--- config.mk ---
export PLATFORM = asap7
export DESIGN_NAME = spi_cmd_sequencer
export DESIGN_NICKNAME = d
export VERILOG_FILES = /design/src/rtl/spi_cmd_sequencer.sv
export SDC_FILE = /design/constraint.sdc
export NUM_CORES = 1
export LEC_CHECK = 0
export ABC_AREA = 1
export BUFFER_PORTS_ARGS = -buffer_cell BUFx2_ASAP7_75t_R
export CORE_MARGIN = 1
export CORE_UTILIZATION = 25
export CORNER = TC
export CTS_CLUSTER_SIZE = 40
export DETAILED_ROUTE_END_ITERATION = 12
export PLACE_DENSITY = 0.53
export SLEW_MARGIN = 20
export SYNTH_ARGS = -nofsm -noshare
export SYNTH_HDL_FRONTEND = slang
export SYNTH_SLANG_ARGS = --single-unit
--- constraint.sdc ---
# times in ps, capacitances in fF
create_clock -name clk -period 350 [get_ports clk]
set_input_delay 17.5 -clock clk [delete_from_list [all_inputs] [get_ports clk]]
set_output_delay 17.5 -clock clk [all_outputs]
set_load 1 [all_outputs]
--- src/rtl/spi_cmd_sequencer.sv ---
// Sequences queued SPI commands into an external SPI controller, one at a
// time, and returns each received word (or a timeout abort) through a
// response FIFO in the order the commands were accepted.
module spi_cmd_sequencer #(
  parameter int LENGTH_SEND_C     = 8,
  parameter int LENGTH_RECIEVED_C = 16,
  parameter int PERIPHERY_SELECT  = 2,
  parameter int DEPTH             = 4,
  parameter int TIMEOUT           = 40
) (
  input  logic                         clk,
  input  logic                         rst,
  input  logic                         cmd_valid,
  output logic                         cmd_ready,
  input  logic [LENGTH_SEND_C-1:0]     cmd_data,
  input  logic [PERIPHERY_SELECT-1:0]  cmd_cs,
  output logic                         spi_start,
  output logic [LENGTH_SEND_C-1:0]     spi_data_c,
  output logic [PERIPHERY_SELECT-1:0]  spi_cs,
  input  logic                         spi_done,
  input  logic [LENGTH_RECIEVED_C-1:0] spi_rx_data,
  output logic                         rsp_valid,
  input  logic                         rsp_ready,
  output logic [LENGTH_RECIEVED_C-1:0] rsp_data,
  output logic [PERIPHERY_SELECT-1:0]  rsp_cs,
  output logic                         rsp_err,
  output logic                         busy
);

  localparam int PTR_W = $clog2(DEPTH);
  localparam int CNT_W = PTR_W + 1;
  localparam int CMD_W = LENGTH_SEND_C + PERIPHERY_SELECT;
  localparam int RSP_W = LENGTH_RECIEVED_C + PERIPHERY_SELECT + 1;
  localparam logic [7:0]       TMO_LAST = 8'(TIMEOUT - 1);
  localparam logic [CNT_W-1:0] FULL_CNT = CNT_W'(DEPTH);

  typedef enum logic [1:0] {IDLE, ISSUE, WAIT, STORE} state_t;

  // Command FIFO storage: {cs, data}
  logic [CMD_W-1:0] cmd_mem_q [DEPTH];
  logic [PTR_W-1:0] cmd_wr_ptr_q, cmd_rd_ptr_q;
  logic [CNT_W-1:0] cmd_count_q;
  logic             cmd_push, cmd_pop;
  logic [CMD_W-1:0] cmd_head;

  // Response FIFO storage: {data, cs, err}
  logic [RSP_W-1:0] rsp_mem_q [DEPTH];
  logic [PTR_W-1:0] rsp_wr_ptr_q, rsp_rd_ptr_q;
  logic [CNT_W-1:0] rsp_count_q;
  logic             rsp_push, rsp_pop;
  logic [RSP_W-1:0] rsp_head;

  // Sequencer state
  state_t                       state_q, state_d;
  logic [7:0]                   tmo_q, tmo_d;
  logic [LENGTH_RECIEVED_C-1:0] rx_q, rx_d;
  logic                         err_q, err_d;
  logic [LENGTH_SEND_C-1:0]     spi_data_q, spi_data_d;
  logic [PERIPHERY_SELECT-1:0]  spi_cs_q, spi_cs_d;

  assign cmd_ready = (cmd_count_q != FULL_CNT);
  assign cmd_push  = cmd_valid && cmd_ready;
  assign cmd_head  = cmd_mem_q[cmd_rd_ptr_q];

  assign rsp_valid = (rsp_count_q != '0);
  assign rsp_pop   = rsp_valid && rsp_ready;
  assign rsp_head  = rsp_mem_q[rsp_rd_ptr_q];

  // Gate the head fields so stale storage never shows while the FIFO is empty
  assign rsp_data  = rsp_valid ? rsp_head[RSP_W-1 -: LENGTH_RECIEVED_C] : '0;
  assign rsp_cs    = rsp_valid ? rsp_head[PERIPHERY_SELECT:1] : '0;
  assign rsp_err   = rsp_valid & rsp_head[0];

  assign spi_start  = (state_q == ISSUE);
  assign busy       = (state_q != IDLE);
  assign spi_data_c = spi_data_q;
  assign spi_cs     = spi_cs_q;

  // Command FIFO storage write (no reset needed, validity tracked by count)
  always_ff @(posedge clk) begin
    if (cmd_push) cmd_mem_q[cmd_wr_ptr_q] <= {cmd_cs, cmd_data};
  end

  // Command FIFO pointers and occupancy; pointers wrap naturally at DEPTH
  always_ff @(posedge clk) begin
    if (rst) begin
      cmd_wr_ptr_q <= '0;
      cmd_rd_ptr_q <= '0;
      cmd_count_q  <= '0;
    end else begin
      if (cmd_push) cmd_wr_ptr_q <= cmd_wr_ptr_q + PTR_W'(1);
      if (cmd_pop)  cmd_rd_ptr_q <= cmd_rd_ptr_q + PTR_W'(1);
      case ({cmd_push, cmd_pop})
        2'b10:   cmd_count_q <= cmd_count_q + CNT_W'(1);
        2'b01:   cmd_count_q <= cmd_count_q - CNT_W'(1);
        default: cmd_count_q <= cmd_count_q;
      endcase
    end
  end

  // Response FIFO storage write
  always_ff @(posedge clk) begin
    if (rsp_push) rsp_mem_q[rsp_wr_ptr_q] <= {rx_q, spi_cs_q, err_q};
  end

  // Response FIFO pointers and occupancy
  always_ff @(posedge clk) begin
    if (rst) begin
      rsp_wr_ptr_q <= '0;
      rsp_rd_ptr_q <= '0;
      rsp_count_q  <= '0;
    end else begin
      if (rsp_push) rsp_wr_ptr_q <= rsp_wr_ptr_q + PTR_W'(1);
      if (rsp_pop)  rsp_rd_ptr_q <= rsp_rd_ptr_q + PTR_W'(1);
      case ({rsp_push, rsp_pop})
        2'b10:   rsp_count_q <= rsp_count_q + CNT_W'(1);
        2'b01:   rsp_count_q <= rsp_count_q - CNT_W'(1);
        default: rsp_count_q <= rsp_count_q;
      endcase
    end
  end

  // Sequencer registers
  always_ff @(posedge clk) begin
    if (rst) begin
      state_q    <= IDLE;
      tmo_q      <= '0;
      rx_q       <= '0;
      err_q      <= 1'b0;
      spi_data_q <= '0;
      spi_cs_q   <= '0;
    end else begin
      state_q    <= state_d;
      tmo_q      <= tmo_d;
      rx_q       <= rx_d;
      err_q      <= err_d;
      spi_data_q <= spi_data_d;
      spi_cs_q   <= spi_cs_d;
    end
  end

  // Next-state logic; a command is only issued when a response slot is free,
  // so STORE can always push without checking for room
  always_comb begin
    state_d    = state_q;
    tmo_d      = tmo_q;
    rx_d       = rx_q;
    err_d      = err_q;
    spi_data_d = spi_data_q;
    spi_cs_d   = spi_cs_q;
    cmd_pop    = 1'b0;
    rsp_push   = 1'b0;
    case (state_q)
      IDLE: begin
        if ((cmd_count_q != '0) && (rsp_count_q != FULL_CNT)) begin
          cmd_pop    = 1'b1;
          spi_data_d = cmd_head[LENGTH_SEND_C-1:0];
          spi_cs_d   = cmd_head[CMD_W-1 -: PERIPHERY_SELECT];
          state_d    = ISSUE;
        end
      end
      ISSUE: begin
        tmo_d   = '0;
        state_d = WAIT;
      end
      WAIT: begin
        if (spi_done) begin
          rx_d    = spi_rx_data;
          err_d   = 1'b0;
          state_d = STORE;
        end else if (tmo_q == TMO_LAST) begin
          rx_d    = '0;
          err_d   = 1'b1;
          state_d = STORE;
        end else begin
          tmo_d = tmo_q + 8'd1;
        end
      end
      STORE: begin
        rsp_push = 1'b1;
        state_d  = IDLE;
      end
      default: state_d = IDLE;
    endcase
  end

endmodule

--- asap7_excerpts/config.mk ---
# Excerpt of asap7/config.mk
# The design's config.mk overrides what is set with ?=.
export DONT_USE_CELLS          = *x1p*_ASAP7* *xp*_ASAP7*
export DONT_USE_CELLS          += SDF* ICG*
export IO_PLACER_H             ?= M4
export IO_PLACER_V             ?= M5
export MIN_ROUTING_LAYER       ?= M2
export MIN_CLK_ROUTING_LAYER   ?= M4
export MAX_ROUTING_LAYER       ?= M7
--- asap7_excerpts/tech.lef ---
# Excerpt of asap7/lef/asap7_tech_1x_201209.lef
LAYER M2
  TYPE ROUTING ;
  DIRECTION HORIZONTAL ;
  WIDTH 0.018 ;
  PITCH 0.045 0.036 ;
END M2
LAYER M3
  TYPE ROUTING ;
  DIRECTION VERTICAL ;
  PITCH 0.036 ;
  WIDTH 0.018 ;
END M3
LAYER M4
  TYPE ROUTING ;
  DIRECTION HORIZONTAL ;
  PITCH 0.048 ;
  WIDTH 0.024 ;
END M4
LAYER M5
  TYPE ROUTING ;
  DIRECTION VERTICAL ;
  PITCH 0.048 ;
  WIDTH 0.024 ;
END M5
LAYER M6
  TYPE ROUTING ;
  DIRECTION HORIZONTAL ;
  PITCH 0.064 ;
  WIDTH 0.032 ;
END M6
LAYER M7
  TYPE ROUTING ;
  DIRECTION VERTICAL ;
  PITCH 0.064 ;
  WIDTH 0.032 ;
  TYPE ROUTING ;
  DIRECTION VERTICAL ;
END M7
# Excerpt of asap7/lef/asap7sc7p5t_28_R_1x_220121a.lef
SITE asap7sc7p5t
  CLASS CORE ;
  SIZE 0.054 BY 0.270 ;
END asap7sc7p5t
--- asap7_excerpts/setRC.tcl ---
# Excerpt of asap7/setRC.tcl
# kohm/um and fF/um, for estimates until the routed wires are extracted.
set_layer_rc -layer M2 -resistance 4.62311E-02 -capacitance 1.84542E-01
set_layer_rc -layer M3 -resistance 3.63251E-02 -capacitance 1.53955E-01
set_layer_rc -layer M4 -resistance 2.03083E-02 -capacitance 1.89434E-01
set_layer_rc -layer M5 -resistance 1.93005E-02 -capacitance 1.71593E-01
set_layer_rc -layer M6 -resistance 1.18619E-02 -capacitance 1.76146E-01
set_layer_rc -layer M7 -resistance 1.25311E-02 -capacitance 1.47030E-01
set_wire_rc -signal -resistance 3.23151E-02 -capacitance 1.73323E-01
set_wire_rc -clock -resistance 5.13971E-02 -capacitance 1.44549E-01
--- asap7_excerpts/cells.lib ---
/* Excerpt of the cell library that the flow read, with its values unchanged. Cells: for some kinds
   of gate, the type with the most instances after synthesis of run 1. Some cells of the worst setup
   path after synthesis of run 1 are included. Delay tables are given for some arcs of that path,
   cut to the rows and columns near its slews and loads. The other tables are samples, cut to their
   first index points. All files have the units and conditions of the first. Everything else is left
   out. */
/* asap7/lib/NLDM/asap7sc7p5t_AO_RVT_TT_nldm_211120.lib.gz */
library (asap7sc7p5t_AO_RVT_TT_nldm_211120) {
  delay_model : table_lookup;
  capacitive_load_unit (1,ff);
  leakage_power_unit : "1pW";
  time_unit : "1ps";
  voltage_unit : "1V";
  nom_temperature : 25;
  nom_voltage : 0.7;
  operating_conditions (PVT_0P7V_25C) {
    process : 1;
    temperature : 25;
    voltage : 0.7;
  }
  lu_table_template (delay_template_7x7_x1) {
    variable_1 : input_net_transition;
    variable_2 : total_output_net_capacitance;
  }
  power_lut_template (power_template_7x7_x1) {
    variable_1 : input_transition_time;
    variable_2 : total_output_net_capacitance;
  }
  cell (AO21x1_ASAP7_75t_R) {
    area : 0.08748;
    leakage_power () {
      value : 121.333;
    }
    pin (Y) {
      direction : output;
      function : "(A1 * A2) + (B)";
      internal_power () {
        related_pin : "B";
        when : "(!A1 * !A2)";
        rise_power (power_template_7x7_x1) {
          index_1 ("5, 10, 20");
          index_2 ("0.72, 1.44, 2.88");
          values ( \
            "0.101072, 0.105126, 0.108445", \
            "0.096912, 0.100737, 0.104178", \
            "0.092836, 0.0960597, 0.100402" \
          );
        }
      }
    }
    pin (A1) {
      direction : input;
      capacitance : 0.556025;
    }
    pin (A2) {
      direction : input;
      capacitance : 0.57002;
    }
    pin (B) {
      direction : input;
      capacitance : 0.570737;
    }
  }
  cell (AOI21x1_ASAP7_75t_R) {
    area : 0.11664;
    pin (Y) {
      direction : output;
      function : "(!A1 * !B) + (!A2 * !B)";
      timing () {
        related_pin : "A1";
        timing_sense : negative_unate;
        timing_type : combinational;
        cell_rise (delay_template_7x7_x1) {
          index_1 ("20, 40");
          index_2 ("1.44, 2.88, 5.76, 11.52");
          values ( \
            "16.4899, 22.2574, 33.635, 56.0495", \
            "20.1967, 27.066, 38.7575, 61.2457" \
          );
        }
      }
    }
    pin (A1) {
      direction : input;
      capacitance : 1.11252;
    }
    pin (A2) {
      direction : input;
      capacitance : 0.963289;
    }
    pin (B) {
      direction : input;
      capacitance : 1.13437;
    }
  }
}
/* asap7/lib/NLDM/asap7sc7p5t_INVBUF_RVT_TT_nldm_220122.lib.gz */
library (asap7sc7p5t_INVBUF_RVT_TT_nldm_211120) {
  lu_table_template (delay_template_7x7_x1) {
    variable_1 : input_net_transition;
    variable_2 : total_output_net_capacitance;
  }
  cell (BUFx3_ASAP7_75t_R) {
    area : 0.08748;
    pin (Y) {
      direction : output;
      function : "A";
      timing () {
        related_pin : "A";
        timing_sense : positive_unate;
        timing_type : combinational;
        cell_fall (delay_template_7x7_x1) {
          index_1 ("20, 40, 80");
          index_2 ("2.88, 5.76, 11.52, 23.04");
          values ( \
            "24.2364, 27.9728, 34.4761, 47.1618", \
            "30.5576, 34.4179, 41.1153, 53.6814", \
            "39.3076, 43.3931, 50.3196, 63.009" \
          );
        }
      }
    }
    pin (A) {
      direction : input;
      capacitance : 0.62959;
    }
  }
}
/* asap7/lib/NLDM/asap7sc7p5t_OA_RVT_TT_nldm_211120.lib.gz */
library (asap7sc7p5t_OA_RVT_TT_nldm_211120) {
  lu_table_template (delay_template_7x7_x1) {
    variable_1 : input_net_transition;
    variable_2 : total_output_net_capacitance;
  }
  cell (OA21x2_ASAP7_75t_R) {
    area : 0.10206;
    leakage_power () {
      value : 177.822;
    }
    pin (Y) {
      direction : output;
      function : "(A1 * B) + (A2 * B)";
      timing () {
        related_pin : "A1";
        timing_sense : positive_unate;
        timing_type : combinational;
        cell_rise (delay_template_7x7_x1) {
          index_1 ("10, 20");
          index_2 ("1.44, 2.88");
          values ( \
            "22.5516, 26.2269", \
            "25.8528, 29.4723" \
          );
        }
      }
    }
    pin (A1) {
      direction : input;
      capacitance : 0.554684;
    }
    pin (A2) {
      direction : input;
      capacitance : 0.584891;
    }
    pin (B) {
      direction : input;
      capacitance : 0.572654;
    }
  }
}
/* asap7/lib/NLDM/asap7sc7p5t_SEQ_RVT_TT_nldm_220123.lib */
library (asap7sc7p5t_SEQ_RVT_TT_nldm_220123) {
  lu_table_template (delay_template_7x7) {
    variable_1 : input_net_transition;
    variable_2 : total_output_net_capacitance;
  }
  power_lut_template (passive_power_template_7x1) {
    variable_1 : input_transition_time;
  }
  cell (DFFHQNx1_ASAP7_75t_R) {
    area : 0.2916;
    leakage_power () {
      value : 229.737;
    }
    pin (QN) {
      direction : output;
      function : "IQN";
      timing () {
        related_pin : "CLK";
        timing_sense : non_unate;
        timing_type : rising_edge;
        cell_rise (delay_template_7x7) {
          index_1 ("5, 10, 20");
          index_2 ("2.88, 5.76");
          values ( \
            "59.6949, 73.0025", \
            "61.4278, 74.7336", \
            "64.6866, 77.9935" \
          );
        }
      }
    }
    pin (CLK) {
      direction : input;
      capacitance : 0.474736;
      internal_power () {
        when : "(!D * !QN)";
        fall_power (passive_power_template_7x1) {
          index_1 ("5, 10, 20");
          values ( \
            "0.573837, 0.570405, 0.564506" \
          );
        }
      }
    }
    pin (D) {
      direction : input;
      capacitance : 0.558822;
    }
    ff (IQN,IQNN) {
      clocked_on : "CLK";
      next_state : "!D";
    }
  }
}
/* asap7/lib/NLDM/asap7sc7p5t_SIMPLE_RVT_TT_nldm_211120.lib.gz */
library (asap7sc7p5t_SIMPLE_RVT_TT_nldm_211120) {
  lu_table_template (delay_template_7x7_x1) {
    variable_1 : input_net_transition;
    variable_2 : total_output_net_capacitance;
  }
  cell (NAND2x1_ASAP7_75t_R) {
    area : 0.08748;
    pin (Y) {
      direction : output;
      function : "(!A) + (!B)";
      timing () {
        related_pin : "B";
        timing_sense : negative_unate;
        timing_type : combinational;
        cell_rise (delay_template_7x7_x1) {
          index_1 ("20, 40, 80");
          index_2 ("1.44, 2.88, 5.76");
          values ( \
            "16.7799, 22.6515, 34.1504", \
            "22.5123, 29.8862, 41.8162", \
            "30.6965, 40.686, 55.8825" \
          );
        }
      }
    }
    pin (A) {
      direction : input;
      capacitance : 0.990183;
    }
    pin (B) {
      direction : input;
      capacitance : 0.990331;
    }
  }
  cell (NOR2x1_ASAP7_75t_R) {
    area : 0.08748;
    leakage_power () {
      value : 82.0628;
    }
    pin (Y) {
      direction : output;
      function : "(!A * !B)";
      timing () {
        related_pin : "B";
        timing_sense : negative_unate;
        timing_type : combinational;
        cell_fall (delay_template_7x7_x1) {
          index_1 ("20, 40");
          index_2 ("1.44, 2.88");
          values ( \
            "14.8341, 19.867", \
            "19.5744, 26.2043" \
          );
        }
      }
    }
    pin (A) {
      direction : input;
      capacitance : 1.00136;
    }
    pin (B) {
      direction : input;
      capacitance : 1.01718;
    }
  }
}
==> Yosys cells after proc, flatten, opt, wreduce, memory -nomap -nowiden <==
Memories as Yosys holds them, arrays and structs flattened. A register that Yosys moved wholly into a read port is not among the register bits.
Index checks and enable logic that the tools add are counted.
{ "word_totals": {"ff_bits": 41, "mem_bits_rw": 116, "inputBits": 31, "out_inout_bits": 33, "word_cells": 75, "memories": 2} }
{ "mem_list": {"columns": ["name", "words", "word_bits", "read_ports", "rd_ports_with_merged_regs", "wr", "line_no", "rtl"], "rows": [
  ["rsp_mem_q", 4, 19, 1, 1, 1, "47", "logic [RSP_W-1:0] rsp_mem_q [DEPTH];"],
  ["cmd_mem_q", 4, 10, 1, 1, 1, "40", "logic [CMD_W-1:0] cmd_mem_q [DEPTH];"]
]} }
{ "classes": {"addsub": 9, "eq_ne": 14, "n_mux": 24, "bitwise": 1, "n_reduce_logical": 15} }
{ "op_table": {"columns": ["cell", "n"], "rows": [
  ["16-bit 2-to-1 mux", 3],
  ["8-bit 2-to-1 mux", 2],
  ["8-bit one-hot mux with 2 select lines", 1],
  ["2-bit 2-to-1 mux", 6],
  ["3-bit one-hot mux with 2 select lines", 2],
  ["2-bit nonzero test", 5],
  ["1-bit 2-to-1 mux", 9],
  ["3-bit != test, second input constant", 3],
  ["2-bit by 1-bit adder with 2-bit output, second input constant", 4],
  ["8-bit by 1-bit adder with 8-bit output, second input constant", 1],
  ["2-bit equality test, second input constant", 4],
  ["8-bit by 6-bit equality test with 1-bit output, second input constant", 1],
  ["2-bit one-hot mux with 4 select lines", 1],
  ["3-bit by 1-bit adder with 3-bit output, second input constant", 2],
  ["2-bit by 1-bit equality test with 1-bit output, second input constant", 3],
  ["2-bit != test, second input constant", 3],
  ["2-bit AND reduction", 3],
  ["3-bit nonzero test", 2],
  ["3-bit by 1-bit subtractor with 3-bit output, second input constant", 2],
  ["1-bit logical AND", 3],
  ["3-bit AND reduction", 1],
  ["2-bit logical NOT", 1],
  ["1-bit AND", 1]
]} }

==> Depth between registers and ports, before layout <==
Gate-level depths: netlist of run 1.
{ "logic_depth": {"word_depth": 6, "mapped_depth": 10, "ltp_nobuf": 8} }

==> Worst setup path after synthesis of run 1 <==
OpenSTA, ideal clock, no wires.
{ "synth_timing": {"path_type": "register to register", "start": "register tmo_q[0]", "end": "register rx_q[10]", "setup_time_ps": 18.0, "t_arrival_ps": 258.1, "required_time_ps": 332.0, "setup_slack_ps": 74.0, "path_stages_with_launch": 9, "path_buffers": 1, "synth_period_minus_slack_ps": 276.0, "path_cell_list": "DFFHQNx1 > NOR2x2 > NAND2x1 > NOR2x1 > AOI21x1 > NOR2x2 > BUFx3 > NOR2x1 > OA21x2"} }
{ "synth_via": {"elab_chain_cells": 3} }
{ "synth_lines": {"columns": ["item", "line_no", "rtl"], "rows": [
  ["start, declared", "55", "logic [7:0] tmo_q, tmo_d;"],
  ["start signal, assigned", "134", "tmo_q <= tmo_d;"],
  ["8-bit by 6-bit equality test with 1-bit output", "171", "end else if (tmo_q == TMO_LAST) begin"],
  ["2-bit nonzero test (no source line)", null, null],
  ["2-bit AND reduction (no source line)", null, null],
  ["end signal, assigned", "135", "rx_q <= rx_d;"],
  ["end, declared", "56", "logic [LENGTH_RECIEVED_C-1:0] rx_q, rx_d;"]
]} }
Every way passes these cells.
A chain may end at the register's enable or synchronous reset.

==> Use of the excerpt's cells after synthesis of run 1 <==
{ "synth_cell_usage": {"columns": ["lib_cell", "n", "area_um2"], "rows": [
  ["AO21x1", 193, 16.884],
  ["DFFHQNx1", 169, 49.280],
  ["NOR2x1", 137, 11.985],
  ["OA21x2", 64, 6.532],
  ["NAND2x1", 52, 4.549],
  ["AOI21x1", 38, 4.432],
  ["BUFx3", 8, 0.700],
  ["types not in the excerpt (23)", 200, 16.184],
  ["total", 861, 110.546]
]} }

==> Worst setup path after synthesis of run 1, arc by arc <==
OpenSTA, ideal clock, no wires.
{ "synth_launch": {"path_type": "register to register", "launch_clock_arrival_ps": 0.0} }
{ "synth_path_arcs": {"columns": ["lib_cell", "pins", "edges", "in_slew_ps", "fanout", "load_cap_fF", "arc_delay_ps"], "rows": [
  ["DFFHQNx1", "CLK->QN", "rise->rise", 0.0, 5, 4.96, 67.6],
  ["NOR2x2", "A->Y", "rise->fall", 54.2, 4, 3.49, 26.0],
  ["NAND2x1", "B->Y", "fall->rise", 27.0, 2, 1.54, 19.2],
  ["NOR2x1", "B->Y", "rise->fall", 22.6, 2, 1.70, 16.4],
  ["AOI21x1", "A1->Y", "fall->rise", 20.7, 3, 4.00, 26.9],
  ["NOR2x2", "B->Y", "rise->fall", 42.5, 8, 7.73, 30.5],
  ["BUFx3", "A->Y", "fall->fall", 35.2, 10, 9.62, 37.3],
  ["NOR2x1", "B->Y", "fall->rise", 26.3, 1, 0.55, 12.4],
  ["OA21x2", "A1->Y", "rise->rise", 14.5, 1, 0.56, 21.8]
]} }
{ "synth_capture": {"t_arrival_ps": 258.1, "required_time_ps": 332.0, "setup_slack_ps": 74.0} }

==> results.py, run 1 <==
metrics = {
    "route": {
        "wl_mm": 2.17,
        "via_count": 7312,
        "wire_per_inst_um": 1.86,
        "drc_errors": 0,
        "post_drt_via_cell_ratio": 6.24,
        "drt_iter0_markers": 167,
        "firstDrtPassIters": 3,
        "ant_nets": 0,
    },
    "floorplanning": {
        "core-area_um2": 436,
        "die_w_um": 23.0,
        "io_pins": 64,
        "dieArea_um2": 530,
        "die_h_um": 23.0,
        "rows": 77,
        "initial_core_util_pct": 25.4,
    },
    "power_and_ir_drop": {
        "seqPwrFrac_pct": 39.2,
        "leakage_uw": 0.117,
        "power_density_mw_per_mm2": 19300,
        "p_clk_share_pct": 22.8,
        "total_power_uw": 2530,
        "swShare_pct": 32.3,
        "irDropWorstVdd_uv": 4970,
        "switching_power_uw": 816,
        "p_comb_share_pct": 38.0,
        "internal_power_uw": 1710,
    },
    "worst_hold_path": {
        "hold_depth": 4,
        "hold_path_end": "cmd_rd_ptr_q[1]$_SDFFE_PP0P_",
        "hold_class": "in -> reg",
        "min_from": "rst",
    },
    "timing": {
        "rsz0062_at_grt": "false",
        "finalSetupViolations": 0,
        "hold_violations": 0,
        "clock.fmax_mhz": 3040,
        "fin_crit_sh_pct": 94.1,
        "fin_setup_tns_ps": 0,
        "fin_skew_ps": 6.48,
        "fin_crit_ps": 329,
        "fin_ws_ps": 20.6,
        "slew_viol_final": 0,
        "max_slew.worst_pin.slew_ps": 161,
        "slew_headroom_pct": 49.6,
    },
    "worst_setup_path": {
        "crit_required_ps": 333,
        "path_common_cell": "AO21x1",
        "path_max_fanout": 19,
        "timing.rr.end": "cmd_mem_q[3][4]$_DFFE_PP_",
        "cpLargestDelayFamily": "buffers and inverters",
        "max_stage_delay_ps": 77,
        "crit_chain": "INVx1 -> AO21x1 -> AO21x1 -> AOI21x1 -> BUFx2",
        "cp.arrival_ps": 312,
        "cp-start-kind": "register",
        "r2r-start": "cmd_count_q[0]$_SDFFE_PP0P_",
        "slowest_stage": "INVx1",
        "end_kind": "primary output",
        "reg2reg_depth": 9,
        "critical_path_class": "reg -> out",
        "regToRegSetupSlack_ps": 43,
        "cp_num_buf_inv": 2,
    },
    "clock_tree": {
        "numCtsBuffers": 17,
        "clock_latency_ps": 88,
        "cts.clk_slew.worst_paths_ps": 19,
        "h-tree-depth": 4,
        "cts_root_buffer": "BUFx4",
        "cts.sinks": 169,
        "cts_tree": "done",
        "cts_buffer_depth": 2,
    },
    "placement": {
        "place_congestion": 0.523,
        "dp_worst_setup_slack_ps": 59.8,
        "port_buffers": 63,
        "place_hpwl_mm": 1.43,
    },
    "outcome": {
        "run_status": "finished clean",
    },
    "synthesis": {
        "ys_seq_area_share_pct": 44.6,
        "synth_compound_area_share_pct": 27.8,
        "ys_warn_count": 1,
        "synth_comb_area_leader": "compound AO/OA/AOI/OAI gates",
        "synthAdderAreaFrac_pct": 0,
        "synth_nets": 892,
        "synthCells": 861,
        "synth-xor-area-share_pct": 0.145,
        "netlist_area_um2": 111,
        "synth_seq_cells": 169,
        "ys_types": 30,
        "synth-simple-area-share_pct": 20.8,
        "syn_avg_cell_area_um2": 0.128,
    },
    "global_route": {
        "grt_pass1_wl_mm": 3.47,
        "overflow": 0,
        "grt_util_all_layers_pct": 5.12,
        "grt_pass1_vias": 7012,
        "grt_max_degree": 40,
    },
    "layout": {
        "drive_gt1_share_pct": 30.7,
        "final_nets": 1035,
        "fill_cells": 1961,
        "seqCellArea_um2": 49.3,
        "area_delta_synth_final_pct": 18.5,
        "multi_input_area_um2": 53.9,
        "final_util_pct": 30.1,
        "n_antenna_cell": 0,
    },
    "job": {
        "cap_viol_max_count": 0,
    },
}
power groups by stage:
stage / registers (uW) / clock network (uW) / logic, uW
2_1_floorplan: 1000 / 0 / 789
3_3_place_gp: 1020 / 0 / 918
3_5_place_dp: 1010 / 0 / 919
4_1_cts: 993 / 588 / 959
5_1_grt: 1000 / 606 / 1020
6_report: 990 / 576 / 960
kinds of logic (layout without fill, tap and decap cells):
kind of cell / count (synthesis) / count (layout)
AO/OA/AOI/OAI: 319 / 319
buffers and inverters: 120 / 276
AND/OR/NAND/NOR: 252 / 252
XOR/XNOR: 1 / 1
flip-flops: 169 / 169
worst max path at each step:
stage | to | cells past startpoint
3_3_place_gp | spi_data_c[2]$_SDFFE_PP0P_ | 6
2_1_floorplan | rx_q[10]$_SDFFE_PP0P_ | 8
4_1_cts | rsp_data[9] | 5
5_1_grt | rsp_data[1] | 5
6_report | rsp_data[1] | 5
3_5_place_dp | spi_data_c[2]$_SDFFE_PP0P_ | 6
routing by layer:
layer | wire length [um] | GRT usage [%]
M7 | 0 | 0
M6 | 0 | 0
M5 | 45 | 1.37
M4 | 124 | 1.88
M3 | 1030 | 9.91
M2 | 977 | 11.9
metrics by stage:
stage	std cells	hold slack, ps	cell area, um^2
2_1_floorplan	861	25.7	111
3_3_place_gp	1041	48.2	117
3_5_place_dp	1041	47.9	117
4_1_cts	1167	0.409	131
5_1_grt	1171	0.267	131
6_report	1171	3.87	131
cells in the mapped netlist:
cell	count	area share [%]
AND2x2	14	1.1
AND2x4	1	0.13
AND3x1	25	2.0
AND4x1	3	0.28
AO21x1	193	15
AO21x2	9	0.83
AO32x1	4	0.42
AOI21x1	38	4.0
AOI221x1	2	0.37
BUFx12f	1	0.24
BUFx2	45	3.0
BUFx3	8	0.63
BUFx6f	2	0.26
DFFHQNx1	169	45
INVx1	62	2.5
INVx2	1	0.053
INVx5	1	0.092
NAND2x1	52	4.1
NAND2x2	3	0.40
NAND3x1	5	0.73
NOR2x1	137	11
NOR2x2	4	0.53
NOR3x1	1	0.15
OA211x2	1	0.11
OA21x2	64	5.9
OAI21x1	8	0.84
OR2x2	1	0.079
OR3x1	5	0.40
OR4x1	1	0.092
XOR2x2	1	0.15
sequential cells by signal, indices dropped and copies added, names as in the netlist, 3 cells and up, named ones only:
name and flops:
spi_data_c 8, rx_q 16, cmd_count_q 3, rsp_mem_q 76
cmd_mem_q 40, rsp_count_q 3, tmo_q 8
cell usage in the layout (no fill, tap or decap), types with 4 or more instances in the layout:
cell,count
OA21x2,64
AO32x1,4
NAND3x1,5
AO21x2,9
BUFx2,158
OAI21x1,8
NOR2x2,4
NOR2x1,137
INVx5,4
BUFx3,18
AND3x1,25
NAND2x1,52
AND2x2,14
DFFHQNx1,169
OR3x1,5
AOI21x1,38
AO21x1,193
BUFx6f,4
BUFx10,22
INVx1,62
cell type report:
cell class | instances | area share (%)
clock buffers | 26 | 4.23
clock inverters | 6 | 0.968
inverters | 64 | 2.19
multi-input cells | 572 | 41.1
flip-flops and latches | 169 | 37.6
well taps | 154 | 3.43
repair buffers | 180 | 10.5
what timing repair did:
item                                   CTS  global route
endpoints found under the hold margin   78             0
gates resized for setup                  2             1
hold buffers                            94             0
setup endpoints to repair               16            20
pin swaps                                0             1
setup buffers                            0             4
gates cloned                             0             0
worst min-delay path: cells and delay by family:
kind / cells / cell delay (ps)
buffers and inverters: 3 / 60
and+or+nand+nor: 1 / 26
(Power assumes the default switching activity.)
==> inputs of run 2 (changes only) <==
==> constraint.sdc (replaced) <==
# times in ps, capacitances in fF
create_clock -name clk -period 350 [get_ports clk]
set_input_delay 17.5 -clock clk [delete_from_list [all_inputs] [get_ports clk]]
set_output_delay 17.5 -clock clk [all_outputs]
set_load 5 [all_outputs]
==> run 2 against run 1 <==
Via count hardly changed. First-iteration DRC count is 3.6% lower. Cell area hardly changed. Critical endpoint is now rsp_data[8]. Largest cell class unchanged.
==> results.py, run 2 (synthesis gave the netlist of run 1 again) <==
metrics = {
    "route": {
        "drc_errors": 0,
        "wire_per_inst_um": 1.86,
        "via_count": 7305,
        "firstDrtPassIters": 4,
        "drt_iter0_markers": 161,
        "ant_nets": 0,
        "wl_mm": 2.17,
        "post_drt_via_cell_ratio": 6.24,
    },
    "floorplanning": {
        "die_w_um": 23.0,
        "die_h_um": 23.0,
        "io_pins": 64,
        "rows": 77,
        "initial_core_util_pct": 25.4,
        "dieArea_um2": 530,
        "core-area_um2": 436,
    },
    "placement": {
        "place_congestion": 0.523,
        "port_buffers": 63,
        "dp_worst_setup_slack_ps": 59.8,
        "place_hpwl_mm": 1.43,
    },
    "timing": {
        "clock.fmax_mhz": 3040,
        "hold_violations": 0,
        "slew_viol_final": 0,
        "fin_crit_sh_pct": 94.1,
        "rsz0062_at_grt": "false",
        "whs_ps": 4.01,
        "fin_skew_ps": 6.40,
        "fin_crit_ps": 329,
        "fin_setup_tns_ps": 0,
        "fin_ws_ps": 20.6,
        "finalSetupViolations": 0,
        "slew_headroom_pct": 55.5,
        "max_slew.worst_pin.slew_ps": 142,
    },
    "worst_setup_path": {
        "reg2reg_depth": 9,
        "path_max_fanout": 38,
        "path_depth": 6,
        "crit_chain": "INVx1 -> BUFx4 -> AO21x1 -> AO21x1 -> AOI21x1 -> BUFx2",
        "cp.arrival_ps": 312,
        "critical_path_class": "reg -> out",
        "max_stage_delay_ps": 55,
        "cp_num_buf_inv": 3,
        "cp-start-kind": "register",
        "end_kind": "primary output",
        "crit_required_ps": 333,
        "slowest_stage": "DFFHQNx1",
        "path_common_cell": "AO21x1",
        "cpLargestDelayFamily": "buffers and inverters",
        "regToRegSetupSlack_ps": 43,
    },
    "clock_tree": {
        "numCtsBuffers": 17,
        "h-tree-depth": 4,
        "cts_tree": "done",
        "clock_latency_ps": 88,
        "cts_buffer_depth": 2,
        "cts.sinks": 169,
        "cts.clk_slew.worst_paths_ps": 19,
        "cts_root_buffer": "BUFx4",
    },
    "power_and_ir_drop": {
        "irDropWorstVdd_uv": 5250,
        "leakage_uw": 0.117,
        "p_clk_share_pct": 22.1,
        "power_density_mw_per_mm2": 19900,
        "swShare_pct": 34.2,
        "switching_power_uw": 890,
        "p_comb_share_pct": 39.8,
        "seqPwrFrac_pct": 38.1,
        "internal_power_uw": 1710,
    },
    "worst_hold_path": {
        "hold_class": "in -> reg",
        "hold_depth": 4,
    },
    "layout": {
        "area_delta_synth_final_pct": 18.5,
        "reg.largest.list": "rsp_mem_q x76, cmd_mem_q x40, rx_q x16",
        "final_common_cell": "AO21x1",
        "final_util_pct": 30.1,
        "fill_cells": 1960,
        "final_nets": 1034,
        "largest_register_ffs": 76,
        "drive_gt1_share_pct": 30.7,
        "multi_input_area_um2": 53.9,
        "final_cell_mix": "AO21x1, DFFHQNx1, BUFx2",
        "regMostFlops": "rsp_mem_q",
        "n_antenna_cell": 0,
        "seqCellArea_um2": 49.3,
    },
    "global_route": {
        "overflow": 0,
        "grt_max_degree": 40,
        "grt_util_all_layers_pct": 5.13,
        "grt_pass1_wl_mm": 3.47,
        "grt_pass1_vias": 7018,
    },
    "outcome": {
        "run_status": "finished clean",
    },
    "job": {
        "cap_viol_max_count": 0,
    },
}
run 2: worst min-delay path: stages:
cell and delay, ps:
BUFx2 15, BUFx2 18, INVx1 28, AND3x1 27
run 2: layout make-up:
class                      instances  share of cell area, %
inverter                          64                   2.20
multi-input combinational        572                   41.1
timing repair buffer             179                   10.4
sequential                       169                   37.6
tap                              154                   3.43
clock buffer                      26                   4.23
clock inverter                     6                  0.968
run 2: power by group through the flow:
stage | registers [uW] | logic, uW | clock network (uW)
3_3_place_gp | 1020 | 993 | 0
5_1_grt | 1000 | 1090 | 606
6_report | 990 | 1040 | 575
2_1_floorplan | 1000 | 864 | 0
4_1_cts | 991 | 1040 | 588
3_5_place_dp | 1010 | 994 | 0
run 2: per-stage QoR:
stage / instances / area [um^2] / total power [uW]
floorplan: 861 / 111 / 1860
global placement: 1041 / 117 / 2010
detailed placement: 1041 / 117 / 2010
CTS: 1168 / 131 / 2620
global route: 1170 / 131 / 2700
finish: 1170 / 131 / 2600
run 2: path summary, 6_finish.rpt:
check / endpoint / start
max: rsp_data[8] / register
min: cmd_rd_ptr_q[1]$_SDFFE_PP0P_ / rst
max reg2reg: cmd_mem_q[3][4]$_DFFE_PP_ / cmd_count_q[0]$_SDFFE_PP0P_
min reg2reg: tmo_q[5]$_SDFFE_PP0P_ / tmo_q[5]$_SDFFE_PP0P_
run 2: what timing repair did:
item,CTS,global route
gates cloned,0,0
gates resized for setup,2,4
hold endpoints to repair,78,0
setup endpoints to repair,20,20
setup buffers,1,2
pin swaps,0,1
hold buffers,94,0
run 2: per-layer routing:
metal	track usage, %	up-vias	routed length (um)
M1	-	3134	-
M2	11.9	3905	979
M3	9.92	218	1020
M4	1.88	48	123
M5	1.37	0	46
M6	0	0	0
M7	0	-	0
==> inputs of run 3 (changes only) <==
CELL_PAD_IN_SITES_DETAIL_PLACEMENT = 1   (was default)
CELL_PAD_IN_SITES_GLOBAL_PLACEMENT = 2   (was default)
MAX_ROUTING_LAYER = M5   (was default)
PLACE_DENSITY = 0.67   (was 0.53)
==> run 3 against run 2 <==
Clock skew is 0.052 ps higher. Utilization is 0.27 points lower. Power is 2.3% lower. Via count hardly changed. Setup slack better by 1.0 ps. Fmax is 0.31% higher. Critical path type unchanged. Critical endpoint is now rsp_data[7]. Largest power group unchanged.
==> results.py, run 3 (synthesis gave the netlist of run 1 again) <==
metrics = {
    "outcome": {
        "run_status": "finished clean",
    },
    "clock_tree": {
        "clock_latency_ps": 87,
        "cts.clk_slew.worst_paths_ps": 17,
        "cts.sinks": 169,
        "numCtsBuffers": 17,
        "h-tree-depth": 4,
        "cts_root_buffer": "BUFx4",
        "cts_tree": "done",
        "cts_buffer_depth": 2,
    },
    "worst_setup_path": {
        "cp.arrival_ps": 311,
        "crit_chain": "NAND2x1 -> NOR2x1 -> BUFx5 -> AOI21x1 -> BUFx2",
        "max_stage_delay_ps": 63,
        "regToRegSetupSlack_ps": 44,
        "cp-start-kind": "register",
        "end_kind": "primary output",
        "path_max_fanout": 20,
        "critical_path_class": "reg -> out",
        "slowest_stage": "DFFHQNx1",
        "crit_required_ps": 333,
    },
    "global_route": {
        "grt_util_all_layers_pct": 7.12,
        "grt_pass1_vias": 7256,
        "overflow": 0,
        "grt_pass1_wl_mm": 3.70,
        "grt_max_degree": 39,
    },
    "layout": {
        "final_cell_mix": "AO21x1, DFFHQNx1, BUFx2",
        "area_delta_synth_final_pct": 17.4,
        "n_antenna_cell": 0,
        "regMostFlops": "rsp_mem_q",
        "largest_register_ffs": 76,
        "reg.largest.list": "rsp_mem_q x76, cmd_mem_q x40, rx_q x16",
        "final_common_cell": "AO21x1",
        "final_nets": 1037,
        "final_cell_area_um2": 130,
        "drive_gt1_share_pct": 30.7,
    },
    "power_and_ir_drop": {
        "power_density_mw_per_mm2": 19600,
        "leakage_uw": 0.116,
        "total_power_uw": 2540,
        "irDropWorstVdd_uv": 4530,
    },
    "floorplanning": {
        "dieArea_um2": 530,
        "die_w_um": 23.0,
        "die_h_um": 23.0,
        "initial_core_util_pct": 25.4,
        "core-area_um2": 436,
        "rows": 77,
        "io_pins": 64,
    },
    "route": {
        "ant_nets": 0,
        "wl_mm": 2.32,
        "drt_iter0_markers": 132,
        "drc_errors": 0,
        "post_drt_via_cell_ratio": 6.25,
        "via_count": 7311,
        "firstDrtPassIters": 3,
        "wire_per_inst_um": 1.98,
    },
    "timing": {
        "fin_skew_ps": 6.45,
        "clock.fmax_mhz": 3040,
        "finalSetupViolations": 0,
        "max_slew.worst_pin.slew_ps": 168,
        "fin_setup_tns_ps": 0,
        "fin_crit_sh_pct": 93.8,
        "fin_crit_ps": 328,
        "slew_viol_final": 0,
        "hold_violations": 0,
        "fin_ws_ps": 21.6,
        "whs_ps": 4.49,
        "slew_headroom_pct": 47.5,
    },
    "job": {
        "cap_viol_max_count": 0,
    },
    "placement": {
        "place_hpwl_mm": 1.51,
        "port_buffers": 63,
        "dpl_cell_area_um2": 117,
        "place_congestion": 0.558,
        "dp_worst_setup_slack_ps": 62.4,
    },
    "worst_hold_path": {
        "hold_class": "in -> reg",
    },
}
==> run 3: final timing paths <==
path | from | to | cells after the start
worst max register to register | cmd_count_q[0]$_SDFFE_PP0P_ | cmd_mem_q[1][5]$_DFFE_PP_ | 9
worst min register to register | tmo_q[5]$_SDFFE_PP0P_ | tmo_q[5]$_SDFFE_PP0P_ | 1
worst max-delay path | rsp_count_q[1]$_SDFFE_PP0P_ | rsp_data[7] | 5
worst min-delay path | spi_done | err_q$_SDFFE_PP0P_ | 3
==> run 3: layout make-up <==
cell class | count | area [um^2]
Clock buffer | 25 | 4.94
Tap cell | 154 | 4.49
Multi-Input combinational cell | 572 | 53.9
Inverter | 64 | 2.90
Sequential cell | 169 | 49.3
Fill cell | 2350 | 306
Clock inverter | 3 | 0.510
Timing Repair Buffer | 182 | 13.8
==> run 3: metrics by stage <==
stage	instances	util, %
4_1_cts	1166	29.7
2_1_floorplan	861	-
3_3_place_gp	1044	26.9
5_1_grt	1169	29.8
3_5_place_dp	1044	26.9
6_report	1169	29.8
==> run 3: per-layer routing <==
metal,global-route usage (%),wire (um)
M2,12.9,1060
M3,10.8,1110
M4,1.50,93
M5,1.43,49
M6,-,0
M7,-,0
==> run 3: critical path, delay by kind of cell, from the launching register on <==
family	cells	cell delay, ps
AO/OA/AOI/OAI	1	25
buffers and inverters	2	74
flip-flops	1	63
AND/OR/NAND/NOR	2	52
==> run 3: report_power, final <==
part,total (uW),switching (uW),internal [uW]
Sequential,990,116,874
Clock,509,213,297
Combinational,1040,543,498
==> run 3: timing repair <==
action,in CTS,in global routing
pin swaps,0,1
endpoints found under the hold margin,74,0
setup endpoints to repair,20,19
gates resized for setup,2,5
setup buffers,1,3
hold buffers,93,0
